## src/rtl/alu_pkg.sv

```systemverilog
// Shared ALU definitions: operation codes and sequencer state encoding.
package alu_pkg;

    localparam logic OP_ADD = 1'b0;
    localparam logic OP_SUB = 1'b1;

    typedef enum logic [1:0] {
        S_IDLE = 2'd0,
        S_RUN  = 2'd1,
        S_DONE = 2'd2
    } state_t;

endpackage

```

## src/rtl/addsub_digit.sv

```systemverilog
// Combinational DIGIT-wide add/subtract slice; subtract inverts b_d and relies on cin=1 at the LSB digit.
module addsub_digit #(
    parameter int unsigned DIGIT = 1
) (
    input  logic [DIGIT-1:0] a_d,
    input  logic [DIGIT-1:0] b_d,
    input  logic             op,
    input  logic             cin,
    output logic [DIGIT-1:0] s_d,
    output logic             cout
);

    logic [DIGIT:0] w_sum;

    assign w_sum = {1'b0, a_d} + {1'b0, b_d ^ {DIGIT{op}}} + (DIGIT+1)'(cin);
    assign s_d   = w_sum[DIGIT-1:0];
    assign cout  = w_sum[DIGIT];

endmodule

```

## src/rtl/addsub_seq.sv

```systemverilog
// Digit-serial two's-complement add/subtract unit with start/ready/done handshake and status flags.
module addsub_seq
    import alu_pkg::*;
#(
    parameter int unsigned WIDTH = 8,
    parameter int unsigned DIGIT = 1
) (
    input  logic             clk,
    input  logic             rst,
    input  logic             start,
    input  logic             op,
    input  logic [WIDTH-1:0] a,
    input  logic [WIDTH-1:0] b,
    output logic             ready,
    output logic             done,
    output logic [WIDTH-1:0] y,
    output logic             borrow,
    output logic             ovf,
    output logic             zero,
    output logic             neg
);

    localparam int unsigned NDIG  = WIDTH / DIGIT;
    localparam int unsigned CNT_W = (NDIG > 1) ? $clog2(NDIG) : 1;

    state_t             r_state;
    state_t             w_next_state;
    logic [WIDTH-1:0]   r_a_sh;
    logic [WIDTH-1:0]   r_b_sh;
    logic [WIDTH-1:0]   r_res;
    logic               r_op;
    logic               r_c;
    logic [CNT_W-1:0]   r_cnt;
    logic               r_a_msb;
    logic               r_b_msb;
    logic [WIDTH-1:0]   r_y;
    logic               r_borrow;
    logic               r_ovf;
    logic               r_zero;
    logic               r_neg;
    logic               r_ready;
    logic               r_done;

    logic [DIGIT-1:0]   w_s_d;
    logic               w_cout;
    logic [WIDTH-1:0]   w_res_next;
    logic               w_accept;
    logic               w_last;

    assign w_accept = start && (r_state == S_IDLE);
    assign w_last   = (r_cnt == CNT_W'(NDIG - 1));

    addsub_digit #(.DIGIT(DIGIT)) u_digit (
        .a_d  (r_a_sh[DIGIT-1:0]),
        .b_d  (r_b_sh[DIGIT-1:0]),
        .op   (r_op),
        .cin  (r_c),
        .s_d  (w_s_d),
        .cout (w_cout)
    );

    // New digit enters the result register from the MSB end
    generate
        if (DIGIT == WIDTH) begin : g_single
            assign w_res_next = w_s_d;
        end else begin : g_multi
            assign w_res_next = {w_s_d, r_res[WIDTH-1:DIGIT]};
        end
    endgenerate

    always_ff @(posedge clk) begin
        if (rst) begin
            r_state <= S_IDLE;
            r_ready <= 1'b1;
            r_done  <= 1'b0;
        end else begin
            r_state <= w_next_state;
            r_ready <= (w_next_state == S_IDLE);
            r_done  <= (w_next_state == S_DONE);
        end
    end

    always_comb begin
        w_next_state = r_state;
        case (r_state)
            S_IDLE:  if (start)  w_next_state = S_RUN;
            S_RUN:   if (w_last) w_next_state = S_DONE;
            S_DONE:  w_next_state = S_IDLE;
            default: w_next_state = S_IDLE;
        endcase
    end

    // Operand/result shift registers and flag capture on the final digit
    always_ff @(posedge clk) begin
        if (rst) begin
            r_a_sh   <= '0;
            r_b_sh   <= '0;
            r_res    <= '0;
            r_op     <= OP_ADD;
            r_c      <= 1'b0;
            r_cnt    <= '0;
            r_a_msb  <= 1'b0;
            r_b_msb  <= 1'b0;
            r_y      <= '0;
            r_borrow <= 1'b0;
            r_ovf    <= 1'b0;
            r_zero   <= 1'b0;
            r_neg    <= 1'b0;
        end else if (w_accept) begin
            r_a_sh  <= a;
            r_b_sh  <= b;
            r_op    <= op;
            r_c     <= op;
            r_cnt   <= '0;
            r_a_msb <= a[WIDTH-1];
            r_b_msb <= b[WIDTH-1];
        end else if (r_state == S_RUN) begin
            r_a_sh <= r_a_sh >> DIGIT;
            r_b_sh <= r_b_sh >> DIGIT;
            r_res  <= w_res_next;
            r_c    <= w_cout;
            r_cnt  <= r_cnt + CNT_W'(1);
            if (w_last) begin
                r_y      <= w_res_next;
                r_borrow <= w_cout ^ r_op;
                r_ovf    <= (r_a_msb == (r_b_msb ^ r_op)) && (w_res_next[WIDTH-1] != r_a_msb);
                r_zero   <= (w_res_next == '0);
                r_neg    <= w_res_next[WIDTH-1];
            end
        end
    end

    assign ready  = r_ready;
    assign done   = r_done;
    assign y      = r_y;
    assign borrow = r_borrow;
    assign ovf    = r_ovf;
    assign zero   = r_zero;
    assign neg    = r_neg;

endmodule

```

## config.mk

```make
export PLATFORM = ihp-sg13g2
export DESIGN_NAME = addsub_seq
export DESIGN_NICKNAME = d
export VERILOG_FILES = /design/src/rtl/alu_pkg.sv /design/src/rtl/addsub_digit.sv /design/src/rtl/addsub_seq.sv
export SDC_FILE = /design/constraint.sdc
export NUM_CORES = 1
export LEC_CHECK = 0
export BUFFER_PORTS_ARGS = -buffer_cell sg13g2_buf_2
export CAP_MARGIN = 30
export CORE_MARGIN = 22
export CORE_UTILIZATION = 51
export CTS_CLUSTER_DIAMETER = 60
export DETAILED_ROUTE_END_ITERATION = 6
export HOLD_SLACK_MARGIN = 0.15
export PLACE_DENSITY_LB_ADDON = 0.08
export SYNTH_ARGS = -nofsm -noshare
export SYNTH_HDL_FRONTEND = slang
export SYNTH_SLANG_ARGS = --single-unit
```

## constraint.sdc

```tcl
create_clock -name clk -period 1.04 [get_ports clk]
set_clock_uncertainty 0.2 [all_clocks]
set_input_delay 0.208 -clock clk [delete_from_list [all_inputs] [get_ports clk]]
set_output_delay 0.208 -clock clk [all_outputs]
set_load 0.05 [all_outputs]
```

## After elaboration in Yosys (flattened, before gate mapping)

Cells that the tools add are included.

- Reductions and logical operators: 9
- Muxes and demuxes: 9
- Bitwise logic cells: 4
- Add/subtract/negate cells: 3
- Equality and inequality tests: 5

Operator list:

| operator | number |
|---|---|
| $mux W8 | 4 |
| $logic_not A8 Y1 | 1 |
| $logic_not A2 Y1 | 2 |
| $mux W2 | 2 |
| $pmux W2 S2 | 1 |
| $add A3 B1 Y3 const B | 1 |
| $eq A3 B3 Y1 const B | 1 |
| $reduce_and A3 Y1 | 1 |
| $xor A1 B1 Y1 | 3 |
| $add A1 B1 Y2 | 1 |
| $add A2 B1 Y2 | 1 |
| $eq A2 B1 Y1 const B | 1 |
| $eq A2 B2 Y1 const B | 1 |
| $logic_and A1 B1 Y1 | 2 |
| $mux W1 | 2 |
| $reduce_and A2 Y1 | 1 |
| $reduce_bool A2 Y1 | 1 |
| $reduce_or A2 Y1 | 1 |
| $eq A1 B1 Y1 | 1 |
| $ne A1 B1 Y1 | 1 |
| $not A1 Y1 | 1 |

- Input bits: 20
- Logic and storage cells: 46
- Output and inout port bits: 14
- Register bits after elaboration: 47

## Longest topological paths before layout

Gate-level depths: netlist (run 1).

- Depth after elaboration: 5
- Gate-level depth with buffers: 6

## Hierarchy

A second synthesis (run 1) with hierarchy kept.

- Cells, all modules: 224
- Area total of the unflattened synthesis: 3,868.2 µm²

By module, submodules not included:

| module | cells an instance | area each (µm²) | times used | seq. area each (µm²) |
|---|---|---|---|---|
| addsub_seq | 218 | 3,801.1 | 1 | 2,155.5 |
| addsub_digit | 6 | 67.1 | 1 | 0.0 |

## Worst setup path after synthesis (run 1)

No wires, ideal clock.

- Path type: register to register
- From: register r_state[1]
- To: register r_a_sh[6]
- Required time: 0.721 ns
- Arrival: 0.912 ns
- Clock period less this slack: 1.231 ns
- Setup slack: -0.191 ns
- Setup time: 0.119 ns
- Cell stages (with the launch flop): 6
- Cell sequence: dfrbpq_1 nor3_2 buf_4 buf_8 mux2_1 a21o_1

- Longest elaborated chain between the ends: 3

RTL lines:

| what | RTL line | text |
|---|---|---|
| from (decl) | addsub_seq.sv:26 | `state_t r_state;` |
| from (signal assigned) | addsub_seq.sv:77 | `r_state <= w_next_state;` |
| $logic_not A2 Y1 | addsub_seq.sv:50 | `assign w_accept = start && (r_state == S_IDLE);` |
| $logic_and A1 B1 Y1 | addsub_seq.sv:50 |  |
| $mux W8 / $reduce_bool A2 Y1 (equally long branches) | n/a |  |
| to (signal assigned) | addsub_seq.sv:118 | `r_a_sh <= r_a_sh >> DIGIT;` |
| to (decl) | addsub_seq.sv:28 | `logic [WIDTH-1:0] r_a_sh;` |

Parallel ways exist; a longest one is shown, timed or not.
A chain may end at the register's enable or synchronous reset.

## Worst setup path in the final report (run 1)

- From: register r_state[1]
- To: register r_b_sh[4]

- Longest elaborated chain between the ends: 3

RTL lines:

| what | RTL line | text |
|---|---|---|
| $logic_not A2 Y1 | addsub_seq.sv:50 |  |
| $logic_and A1 B1 Y1 | addsub_seq.sv:50 |  |
| $mux W8 / $reduce_bool A2 Y1 (equally long branches) | n/a |  |
| to (signal assigned) | addsub_seq.sv:119 | `r_b_sh <= r_b_sh >> DIGIT;` |
| to (decl) | addsub_seq.sv:29 | `logic [WIDTH-1:0] r_b_sh;` |

Parallel ways exist; a longest one is shown, timed or not.

==> impl_metrics.env, run 1 <==
export IMPL_status="complete, but fails checks"
export IMPL_violations="negative setup slack"
export IMPL_io_pins=34
export IMPL_grt_max_degree=9
export IMPL_num_rows=22
export IMPL_regToRegSetupSlack_ps=-60
export IMPL_maxCapViolCount=0
export IMPL_fin_crit_sh=1.056
export IMPL_finalCriticalPeriod_ps=1098
export IMPL_dr_total_vias=1824
export IMPL_vias_per_cell=4.775
export IMPL_drcViolationCount=0
export IMPL_hold_path_class="flop to flop"
export IMPL_final_nets=397
export IMPL_dp_hpwl_um=5111
export IMPL_drive_gt1_frac=0.2958
export IMPL_ys_types=32
export IMPL_cts_tree="done"
export IMPL_place_ws_ps=-168.4
export IMPL_ctsLongestPathBuffers=2
export IMPL_start_util=0.5394
export IMPL_crit_buf_inv=2
export IMPL_min_from="r_res[4]"
export IMPL_r2r_start="r_state[1]"
export IMPL_synth_largest_area_cell="dfrbpq_1"
export IMPL_die_y_um=131.4
export IMPL_ys_seq_elements=44
export IMPL_grt_pass1_wl_um=11790
export IMPL_metal4_length_um=155
export IMPL_hold_viol_final=0
export IMPL_slew_headroom=0.9249
export IMPL_p_per_area_nw_per_um2=590.0
export IMPL_wl_per_cell_um=19.42
export IMPL_endpoint_kind="flop"
export IMPL_synth_area_um2=3897
export IMPL_ys_seq_area_frac=0.5531
export IMPL_portBuffers=33
export IMPL_setup_viol=23
export IMPL_whs_path_depth=2
export IMPL_rsz0062_at_grt="yes"
export IMPL_ir_worst_vdd_uv=9756
export IMPL_cts_sinks=44
export IMPL_start_kind="flop"
export IMPL_cp_required_ps=950
export IMPL_crit_chain="nor3_2 > buf_8 > buf_8 > mux2_1 > a21o_1"
export IMPL_cpPeakStageDelay_ps=210
export IMPL_die_x_um=131.4
export IMPL_synth_cells=211
export IMPL_synthFlopType="dfrbpq_1"
export IMPL_place_gp_congestion=0.4877
export IMPL_crit_slowest_cell="dfrbpq_2"
export IMPL_metal3RoutedLength_um=3034
export IMPL_ctsHtreeMaxLevel=3
export IMPL_p_leak_nw=130.9
export IMPL_reg2regPathDepth=5
export IMPL_arrival_ps=1010
export IMPL_fin_setup_tns_ps=-836.9
export IMPL_crit_top_cell="buf_8"
export IMPL_grt_usage=0.06063
export IMPL_drt_wl_total_um=7420
export IMPL_critPathTopFamily="flip-flops"
export IMPL_tightest_slew_ps=188.4
export IMPL_drv_fanout=0
export IMPL_yosys_top_cells_count="dfrbpq_1 (44), nand2_1 (34), a21oi_1 (19)"
export IMPL_core_um2=7225
export IMPL_cts_root_buf="buf_4"
export IMPL_fillers=274
export IMPL_drt_iter0_drc=92
export IMPL_hold_end="y[3]"
export IMPL_yosys_area_top_type_share=0.5531
export IMPL_timing_fmax_ghz=0.9104
export IMPL_syn_area_per_cell_um2=18.47
export IMPL_wl_metal2_um=4229
export IMPL_numCtsBuffers=9
export IMPL_final_util=0.8235
export IMPL_drv_slew=0
export IMPL_crit_type="flop to flop"
export IMPL_grt_pass1_vias=2003
export IMPL_path_max_fanout=7
export IMPL_syn_to_final_growth_pct=52.65
export IMPL_fp_dieArea_um2=17270
export IMPL_antenna_found_initial=0
export IMPL_ant_nets=0
export IMPL_firstDrtPassIters=4
export IMPL_total_power_mw=3.510
export IMPL_yosysWarningCount=1
export IMPL_synth_area_leaders="dfrbpq_1 (55%), mux2_1 (7.0%), nand2_1 (6.3%)"
export IMPL_clk_pin_slew_ps=50
export IMPL_layout_setup_ws_ps=-58.38
export IMPL_yosysMostFrequentCell="dfrbpq_1"
export IMPL_timing_rr_end="r_b_sh[4]"
export IMPL_n_antenna_cell=0
export IMPL_tap_cells=0
export IMPL_grt_overflow=0
export IMPL_clk_latency_ps=230
how the worst max path moves through the flow:
stage | start | endpoint | cells after the start
6_report | r_state[1] | r_b_sh[4] | 5
5_1_grt | r_cnt[1] | zero | 5
4_1_cts | r_state[1] | r_b_sh[1] | 5
3_5_place_dp | start | r_b_sh[1] | 7
3_3_place_gp | start | r_b_sh[3] | 7
2_1_floorplan | r_state[1] | r_a_sh[6] | 5
power breakdown:
| group | total (mW) | internal, mW | switching, mW |
|---|---|---|---|
| logic | 0.397 | 0.236 | 0.161 |
| clock network | 0.741 | 0.362 | 0.379 |
| registers | 2.37 | 2.35 | 0.0201 |
cells in the final DEF (no fill, tap or decap), drive strengths merged:
master       netlist  routed
and2              15      15
buf               13     101
xnor2              3       3
o21ai              1       1
nand3              4       4
nor3               6       6
nor2b              1       1
nand2b             7       7
a21oi             21      21
a21o              14      14
nand3b             2       2
tiehi              1      44
nor4               2       2
xor2               4       4
or4                1       1
dlygate4sd3        0      33
and3               1       1
mux2              16      16
a22oi              3       3
nand2             34      34
nor2               8       8
dlygate4sd2        0       3
dfrbpq            44      44
or2                4       4
inv                6      10
registers in the layout, indices dropped and copies added, names as in the netlist:
register and flops:
r_a_msb 1, zero 1, r_op 1, borrow 1
r_cnt 3, r_res 7, r_state 2, ovf 1
y 8, r_b_msb 1, r_c 1, r_b_sh 8
r_a_sh 8, ready 1
metal layers:
metal,GRT usage,share of wire
Metal5,0,0
Metal4,0,0.021
Metal3,0.09263,0.41
Metal2,0.1579,0.57
cells by family after synthesis:
kind of cell	Yosys count	share of synthesized area
mux	16	0.07496
simple gates	85	0.1881
flops	44	0.5531
other cells	1	0.001862
xor+xnor	7	0.02607
compound gates	39	0.1080
buf+inv	19	0.04795
through the flow:
step	instance area (um2)	instances	hold WS [ps]
after global placement	4886	322	82.41
after detailed placement	4886	322	86.78
final	5949	382	140.5
after floorplan	4313	254	87.60
after global routing	5949	382	154.0
after CTS	5851	381	138.5
layout make-up:
cell class | instances | area [um2] | share of cell area
Timing Repair Buffer | 125 | 1564 | 0.2629
Sequential cell | 44 | 2163 | 0.3635
Clock buffer | 12 | 152.4 | 0.02562
Tie cell | 44 | 319.3 | 0.05367
Clock inverter | 4 | 21.77 | 0.003660
Multi-Input combinational cell | 147 | 1693 | 0.2845
Inverter | 6 | 36.29 | 0.006099
what timing repair did:
item	in CTS	in global routing
gates cloned	0	0
hold endpoints to repair	31	0
pin swaps	18	13
endpoints found under the setup margin	40	41
hold buffers	36	0
resized for setup	27	21
setup buffers	7	2
worst min-delay path, cell delays in order, from the launching register on:
cell and delay, ps:
dfrbpq_1 220, nand2_2 40, a21oi_2 50
Power figures use the tool's default switching activity.
==> inputs of run 2 (changes only) <==
ABC_AREA = 1   (was default)
CORE_UTILIZATION = 50   (was 51)
==> run 2 against run 1 <==
  * Worst hold slack worse by 120 ps
  * Non-clock buffer count is 15 higher
  * Highest routed layer unchanged
  * Fmax fell by 2.4%
  * Routed wire length increased by 12%
  * Flip-flop and latch count stayed put
  * The flow still finishes with violations (negative setup slack)
  * Via count up 12%
  * Critical path depth rose by 4
  * Synthesized cell count rose by 5.7%
  * Cell count up 7.9%
  * Total power increased by 4.4%
  * Core utilization grew 2.5 points
  * Clock power grew 4.0%
==> impl_metrics.env, run 2 <==
export IMPL_vias_per_cell=4.971
export IMPL_cp_required_ps=930
export IMPL_hold_path_class="input pin to flop"
export IMPL_grt_overflow=0
export IMPL_critPathTopFamily="simple AND/OR/NAND/NOR gates"
export IMPL_layout_common_cells="o21ai_1 (49), dlygate4sd3_1 (47), tiehi (44)"
export IMPL_clk_pin_slew_ps=50
export IMPL_core_um2=7145
export IMPL_tightest_slew_ps=161.0
export IMPL_timing_fmax_ghz=0.8882
export IMPL_final_nets=427
export IMPL_start_util=0.5213
export IMPL_endpoint_kind="flop"
export IMPL_drv_fanout=0
export IMPL_clk_latency_ps=230
export IMPL_die_y_um=130.3
export IMPL_instances_no_fill=412
export IMPL_n_antenna_cell=0
export IMPL_yosysMostFrequentCell="o21ai_1"
export IMPL_status="complete, but fails checks"
export IMPL_fin_crit_sh=1.083
export IMPL_syn_to_final_growth_pct=62.69
export IMPL_drcViolationCount=0
export IMPL_numCtsBuffers=9
export IMPL_num_rows=22
export IMPL_ys_types=25
export IMPL_min_from="a[1]"
export IMPL_synthFlopType="dfrbpq_1"
export IMPL_portBuffers=33
export IMPL_ir_worst_vdd_uv=4584
export IMPL_drt_wl_total_um=8341
export IMPL_finalCriticalPeriod_ps=1126
export IMPL_synth_cells=223
export IMPL_regToRegSetupSlack_ps=-90
export IMPL_wl_per_cell_um=20.25
export IMPL_drive_gt1_frac=0.2961
export IMPL_p_per_area_nw_per_um2=604.9
export IMPL_yosys_area_top_type_share=0.5787
export IMPL_ys_seq_area_frac=0.5787
export IMPL_reg2regPathDepth=9
export IMPL_dr_total_vias=2048
export IMPL_cts_root_buf="buf_4"
export IMPL_fillers=234
export IMPL_r2r_start="r_state[0]"
export IMPL_seq_area_um2=2174
export IMPL_crit_slowest_cell="dfrbpq_2"
export IMPL_maxCapViolCount=0
export IMPL_total_power_mw=3.666
export IMPL_ctsHtreeMaxLevel=3
export IMPL_io_pins=34
export IMPL_crit_chain="inv_4 > nor2_2 > nor2_2 > nor2_2 > inv_2 > buf_8 > a21oi_2 > o21ai_1 > o21ai_1"
export IMPL_hold_end="r_a_sh[1]"
export IMPL_ctsLongestPathBuffers=2
export IMPL_die_x_um=130.3
export IMPL_grt_max_degree=9
export IMPL_firstDrtPassIters=4
export IMPL_p_leak_nw=130.8
export IMPL_timing_rr_end="r_a_sh[1]"
export IMPL_place_gp_congestion=0.4971
export IMPL_ant_nets=0
export IMPL_fp_dieArea_um2=16980
export IMPL_yosys_top_cells_count="o21ai_1 (49), dfrbpq_1 (44), inv_1 (36)"
export IMPL_rsz0062_at_grt="yes"
export IMPL_multi_input_area_um2=1326
export IMPL_cts_sinks=44
export IMPL_arrival_ps=1010
export IMPL_synth_area_leaders="dfrbpq_1 (58%), o21ai_1 (12%), a21oi_1 (6.6%)"
export IMPL_crit_top_cell="nor2_2"
export IMPL_grt_pass1_wl_um=12280
export IMPL_violations="negative setup slack"
export IMPL_yosysWarningCount=1
export IMPL_whs_path_depth=3
export IMPL_hold_viol_final=0
export IMPL_path_max_fanout=8
export IMPL_syn_area_per_cell_um2=16.70
export IMPL_cts_tree="done"
export IMPL_slew_headroom=0.9358
export IMPL_synth_area_um2=3725
export IMPL_dp_hpwl_um=4935
export IMPL_tap_cells=0
export IMPL_dp_cells=330
export IMPL_antenna_found_initial=0
export IMPL_layout_setup_ws_ps=-85.87
export IMPL_grt_usage=0.06351
export IMPL_crit_type="flop to flop"
export IMPL_final_common_cell="o21ai_1"
export IMPL_crit_buf_inv=3
export IMPL_ys_seq_elements=44
export IMPL_start_kind="flop"
export IMPL_final_util=0.8481
export IMPL_synth_largest_area_cell="dfrbpq_1"
export IMPL_cpPeakStageDelay_ps=200
export IMPL_grt_pass1_vias=2005
export IMPL_setup_viol=36
export IMPL_drv_slew=0
export IMPL_drt_iter0_drc=92
-- run 2: repair_timing --
action,in CTS,in global routing
setup buffers,11,9
hold buffers,47,1
setup endpoints to repair,39,45
gates resized for setup,24,42
pin swaps,7,16
endpoints found under the hold margin,39,9
-- run 2: worst min-delay path, cell delays in order --
cell	delay [ps]
buf_2	50
o21ai_1	60
o21ai_1	60
-- run 2: metal layers --
metal,global-route usage,wire [um],share of wire,vias up
Metal2,0.1739,4684,0.56,901
Metal4,0,308,0.037,0
Metal5,0,0,0,-
Metal3,0.09070,3348,0.40,51
Metal1,-,-,-,1096
-- run 2: layout make-up --
| cell class | instances | share of cell area |
|---|---|---|
| repair buffers | 140 | 0.3003 |
| multi-input cells | 129 | 0.2189 |
| tie cells | 44 | 0.05269 |
| clock buffers | 12 | 0.02515 |
| clock inverters | 4 | 0.003593 |
| flip-flops and latches | 44 | 0.3587 |
| inverters | 39 | 0.04072 |
-- run 2: how the worst max path moves through the flow --
stage / start / to / slack (ps) / cells after the start
global placement: start / r_op / -140 / 8
detailed placement: start / r_b_msb / -190 / 8
floorplan: r_state[1] / r_a_sh[2] / -90 / 8
global route: r_state[0] / r_b_sh[4] / -170 / 9
finish: r_state[0] / r_a_sh[1] / -90 / 9
CTS: r_state[0] / r_a_sh[1] / -40 / 9
-- run 2: where the power goes --
| part | total, mW | switching [mW] | internal (mW) |
|---|---|---|---|
| Combinational | 0.476 | 0.225 | 0.251 |
| Sequential | 2.42 | 0.0313 | 2.39 |
| Clock | 0.771 | 0.408 | 0.363 |
-- run 2: cell families (layout without fill, tap and decap cells) --
logic type / count (synthesis) / after routing / synth area share
flops: 44 / 44 / 0.5787
buf+inv: 49 / 195 / 0.08914
other cells: 1 / 44 / 0.001948
xor+xnor: 6 / 6 / 0.02338
compound gates: 85 / 85 / 0.2197
simple gates: 38 / 38 / 0.08719
-- run 2: through the flow --
stage               setup WS (ps)  hold WS [ps]  setup TNS [ps]  cell area, um2
floorplan                  -87.54         60.72           -1029            4068
global placement           -138.0         75.66           -2940            4634
detailed placement         -191.0         78.91           -3882            4634
CTS                        -44.42         9.580          -337.6            5770
global route               -165.4         1.343           -3857            6060
finish                     -85.87         19.06           -1559            6060
==> inputs of run 3 (changes only) <==
CORE_UTILIZATION = 26   (was 50)
SYNTH_HIERARCHICAL = 1   (was default)
==> run 3 against run 2 <==
  * The run still ends with negative setup slack unresolved
  * Fmax is 1.2% lower
  * Clock-buffer cell count stayed put
  * Global-route usage down 2.2 points
  * Register-to-register slack improved by 40 ps
  * Synthesized area grew 6.0%
  * Sequential power about the same
  * First-iteration DRC count fell by 42%
  * Clock power up 2.6%
  * Critical endpoint is now r_a_sh[4]
  * Largest cell class unchanged
  * Largest power group unchanged
==> impl_metrics.env, run 3 <==
export IMPL_timing_rr_end="borrow"
export IMPL_antenna_found_initial=0
export IMPL_synth_largest_area_cell="dfrbpq_1"
export IMPL_dp_hpwl_um=5889
export IMPL_clk_pin_slew_ps=50
export IMPL_die_y_um=167.2
export IMPL_drive_gt1_frac=0.2661
export IMPL_endpoint_kind="flop"
export IMPL_grt_pass1_wl_um=13110
export IMPL_tap_cells=0
export IMPL_wl_per_cell_um=18.33
export IMPL_firstDrtPassIters=4
export IMPL_rsz0062_at_grt="yes"
export IMPL_final_nets=466
export IMPL_ctsHtreeMaxLevel=3
export IMPL_syn_area_per_cell_um2=15.13
export IMPL_synth_cells=261
export IMPL_cts_root_buf="buf_4"
export IMPL_place_ws_ps=-180.6
export IMPL_ir_worst_vdd_uv=7461
export IMPL_ctsLongestPathBuffers=2
export IMPL_cts_sinks=44
export IMPL_path_max_fanout=8
export IMPL_critPathTopFamily="buffers and inverters"
export IMPL_syn_to_final_growth_pct=61.40
export IMPL_yosys_top_cells_count="nand2_1 (67), dfrbpq_1 (44), inv_1 (30)"
export IMPL_setup_viol=28
export IMPL_n_antenna_cell=0
export IMPL_vias_per_cell=4.435
export IMPL_layout_setup_ws_ps=-100.1
export IMPL_grt_max_degree=9
export IMPL_dr_total_vias=2000
export IMPL_yosysMostFrequentCell="nand2_1"
export IMPL_io_pins=34
export IMPL_fin_crit_sh=1.096
export IMPL_layout_common_cells="nand2_1 (59), dlygate4sd3_1 (46), tiehi (44)"
export IMPL_finalCriticalPeriod_ps=1140
export IMPL_cp_required_ps=960
export IMPL_status="complete, but fails checks"
export IMPL_crit_slowest_cell="dlygate4sd3_1"
export IMPL_yosys_area_top_type_share=0.5460
export IMPL_ys_types=22
export IMPL_drt_wl_total_um=8269
export IMPL_die_x_um=167.2
export IMPL_timing_fmax_ghz=0.8771
export IMPL_clk_latency_ps=240
export IMPL_final_common_cell="nand2_1"
export IMPL_drcViolationCount=0
export IMPL_hold_path_class="flop to flop"
export IMPL_slew_headroom=0.9518
export IMPL_synth_area_um2=3948
export IMPL_crit_type="input pin to flop"
export IMPL_yosysWarningCount=4
export IMPL_grt_overflow=0
export IMPL_fp_dieArea_um2=27960
export IMPL_start_util=0.2656
export IMPL_regToRegSetupSlack_ps=-50
export IMPL_crit_chain="buf_2 > dlygate4sd3_1 > nor2_2 > buf_8 > buf_8 > nand2_1 > nand2_1"
export IMPL_start_kind="input pin"
export IMPL_synthFlopType="dfrbpq_1"
export IMPL_cpPeakStageDelay_ps=430
export IMPL_p_per_area_nw_per_um2=591.1
export IMPL_fin_setup_tns_ps=-1279
export IMPL_num_rows=32
export IMPL_drt_iter0_drc=53
export IMPL_drv_fanout=0
export IMPL_reg2regPathDepth=7
export IMPL_hold_viol_final=0
export IMPL_worst_path_stages=7
export IMPL_r2r_start="r_a_sh[0]"
export IMPL_p_leak_nw=565.9
export IMPL_numCtsBuffers=9
export IMPL_place_gp_congestion=0.4908
export IMPL_crit_buf_inv=4
export IMPL_core_um2=14860
export IMPL_maxCapViolCount=0
export IMPL_cts_tree="done"
export IMPL_worstSetupStartpoint="rst"
export IMPL_endpoint="r_a_sh[4]"
export IMPL_portBuffers=33
export IMPL_synth_area_leaders="dfrbpq_1 (55%), nand2_1 (12%), nand3_1 (5.3%)"
export IMPL_grt_usage=0.04173
export IMPL_tightest_slew_ps=120.8
export IMPL_holdWs_ps=104.8
export IMPL_ys_seq_elements=44
export IMPL_ys_seq_area_frac=0.5460
export IMPL_ant_nets=0
export IMPL_drv_slew=0
export IMPL_grt_pass1_vias=2218
export IMPL_arrival_ps=1060
export IMPL_violations="negative setup slack"
## run 3: cell count changes after synthesis, sizes merged, moves of 2 or more
| cell | change |
|---|---|
| o21ai | -30 |
| inv | -7 |
| a21oi | -22 |
| nand2b | +13 |
| nand2 | +56 |
| nor2 | +11 |
| xor2 | +2 |
| nand3 | +18 |
## run 3: cell families after synthesis
group | Yosys count | share of synthesized area
AO/OA/AOI/OAI | 32 | 0.07491
AND/OR/NAND/NOR | 136 | 0.2776
XOR/XNOR | 7 | 0.02574
buffers and inverters | 41 | 0.07399
other | 1 | 0.001838
flip-flops | 44 | 0.5460
## run 3: metal layers
metal / global-route usage / vias to the layer above / routed length (um)
Metal1: - / 1196 / -
Metal5: 0 / - / 0
Metal3: 0.06583 / 2 / 3510
Metal4: 0 / 0 / 57
Metal2: 0.1057 / 802 / 4701
## run 3: how the worst min path moves through the flow
stage	start	end	slack, ps	cells after the start
floorplan	rst	r_op	60	1
global placement	r_a_sh[1]	r_a_sh[1]	80	2
detailed placement	r_a_sh[1]	r_a_sh[1]	80	2
CTS	rst	r_op	-80	2
global route	y[0]	y[0]	130	2
finish	y[0]	y[0]	100	2
## run 3: power by group
group          switching, mW  internal (mW)  total, mW
combinational          0.235          0.322      0.557
clock                  0.428          0.363      0.791
sequential            0.0302           2.39       2.42
## run 3: timing repair
item	CTS	global route
setup buffers	6	2
endpoints found under the setup margin	38	45
gates resized for setup	29	28
hold buffers	43	3
endpoints found under the hold margin	38	11
pin swaps	20	21
## run 3: final cells by class
type / count / area, um2
fill: 970 / 8491
clock buffer: 12 / 152.4
inverter: 32 / 190.5
tie: 44 / 319.3
clock inverter: 4 / 21.77
timing repair buffer: 140 / 1911
multi-input combinational: 175 / 1606
sequential: 44 / 2172
## run 3: per-stage QoR
| step | power [mW] | area [um2] | cells | util |
|---|---|---|---|---|
| after global routing | 3.935 | 6372 | 451 | 0.4287 |
| final | 3.767 | 6372 | 451 | 0.4287 |
| after detailed placement | 2.823 | 5088 | 381 | 0.3423 |
| after global placement | 2.824 | 5088 | 381 | 0.3423 |
| after floorplan | 2.655 | 4266 | 304 | - |
| after CTS | 3.772 | 6178 | 446 | 0.4156 |
## run 3: worst register-to-register path: cells and delay by family (launching register included)
kind / cells / stage delay (ps)
AOI/OAI and AO/OA: 1 / 60
xor gates and xnor gates: 2 / 230
buffers and inverters: 1 / 100
DFF: 1 / 210
and+or+nand+nor: 3 / 170
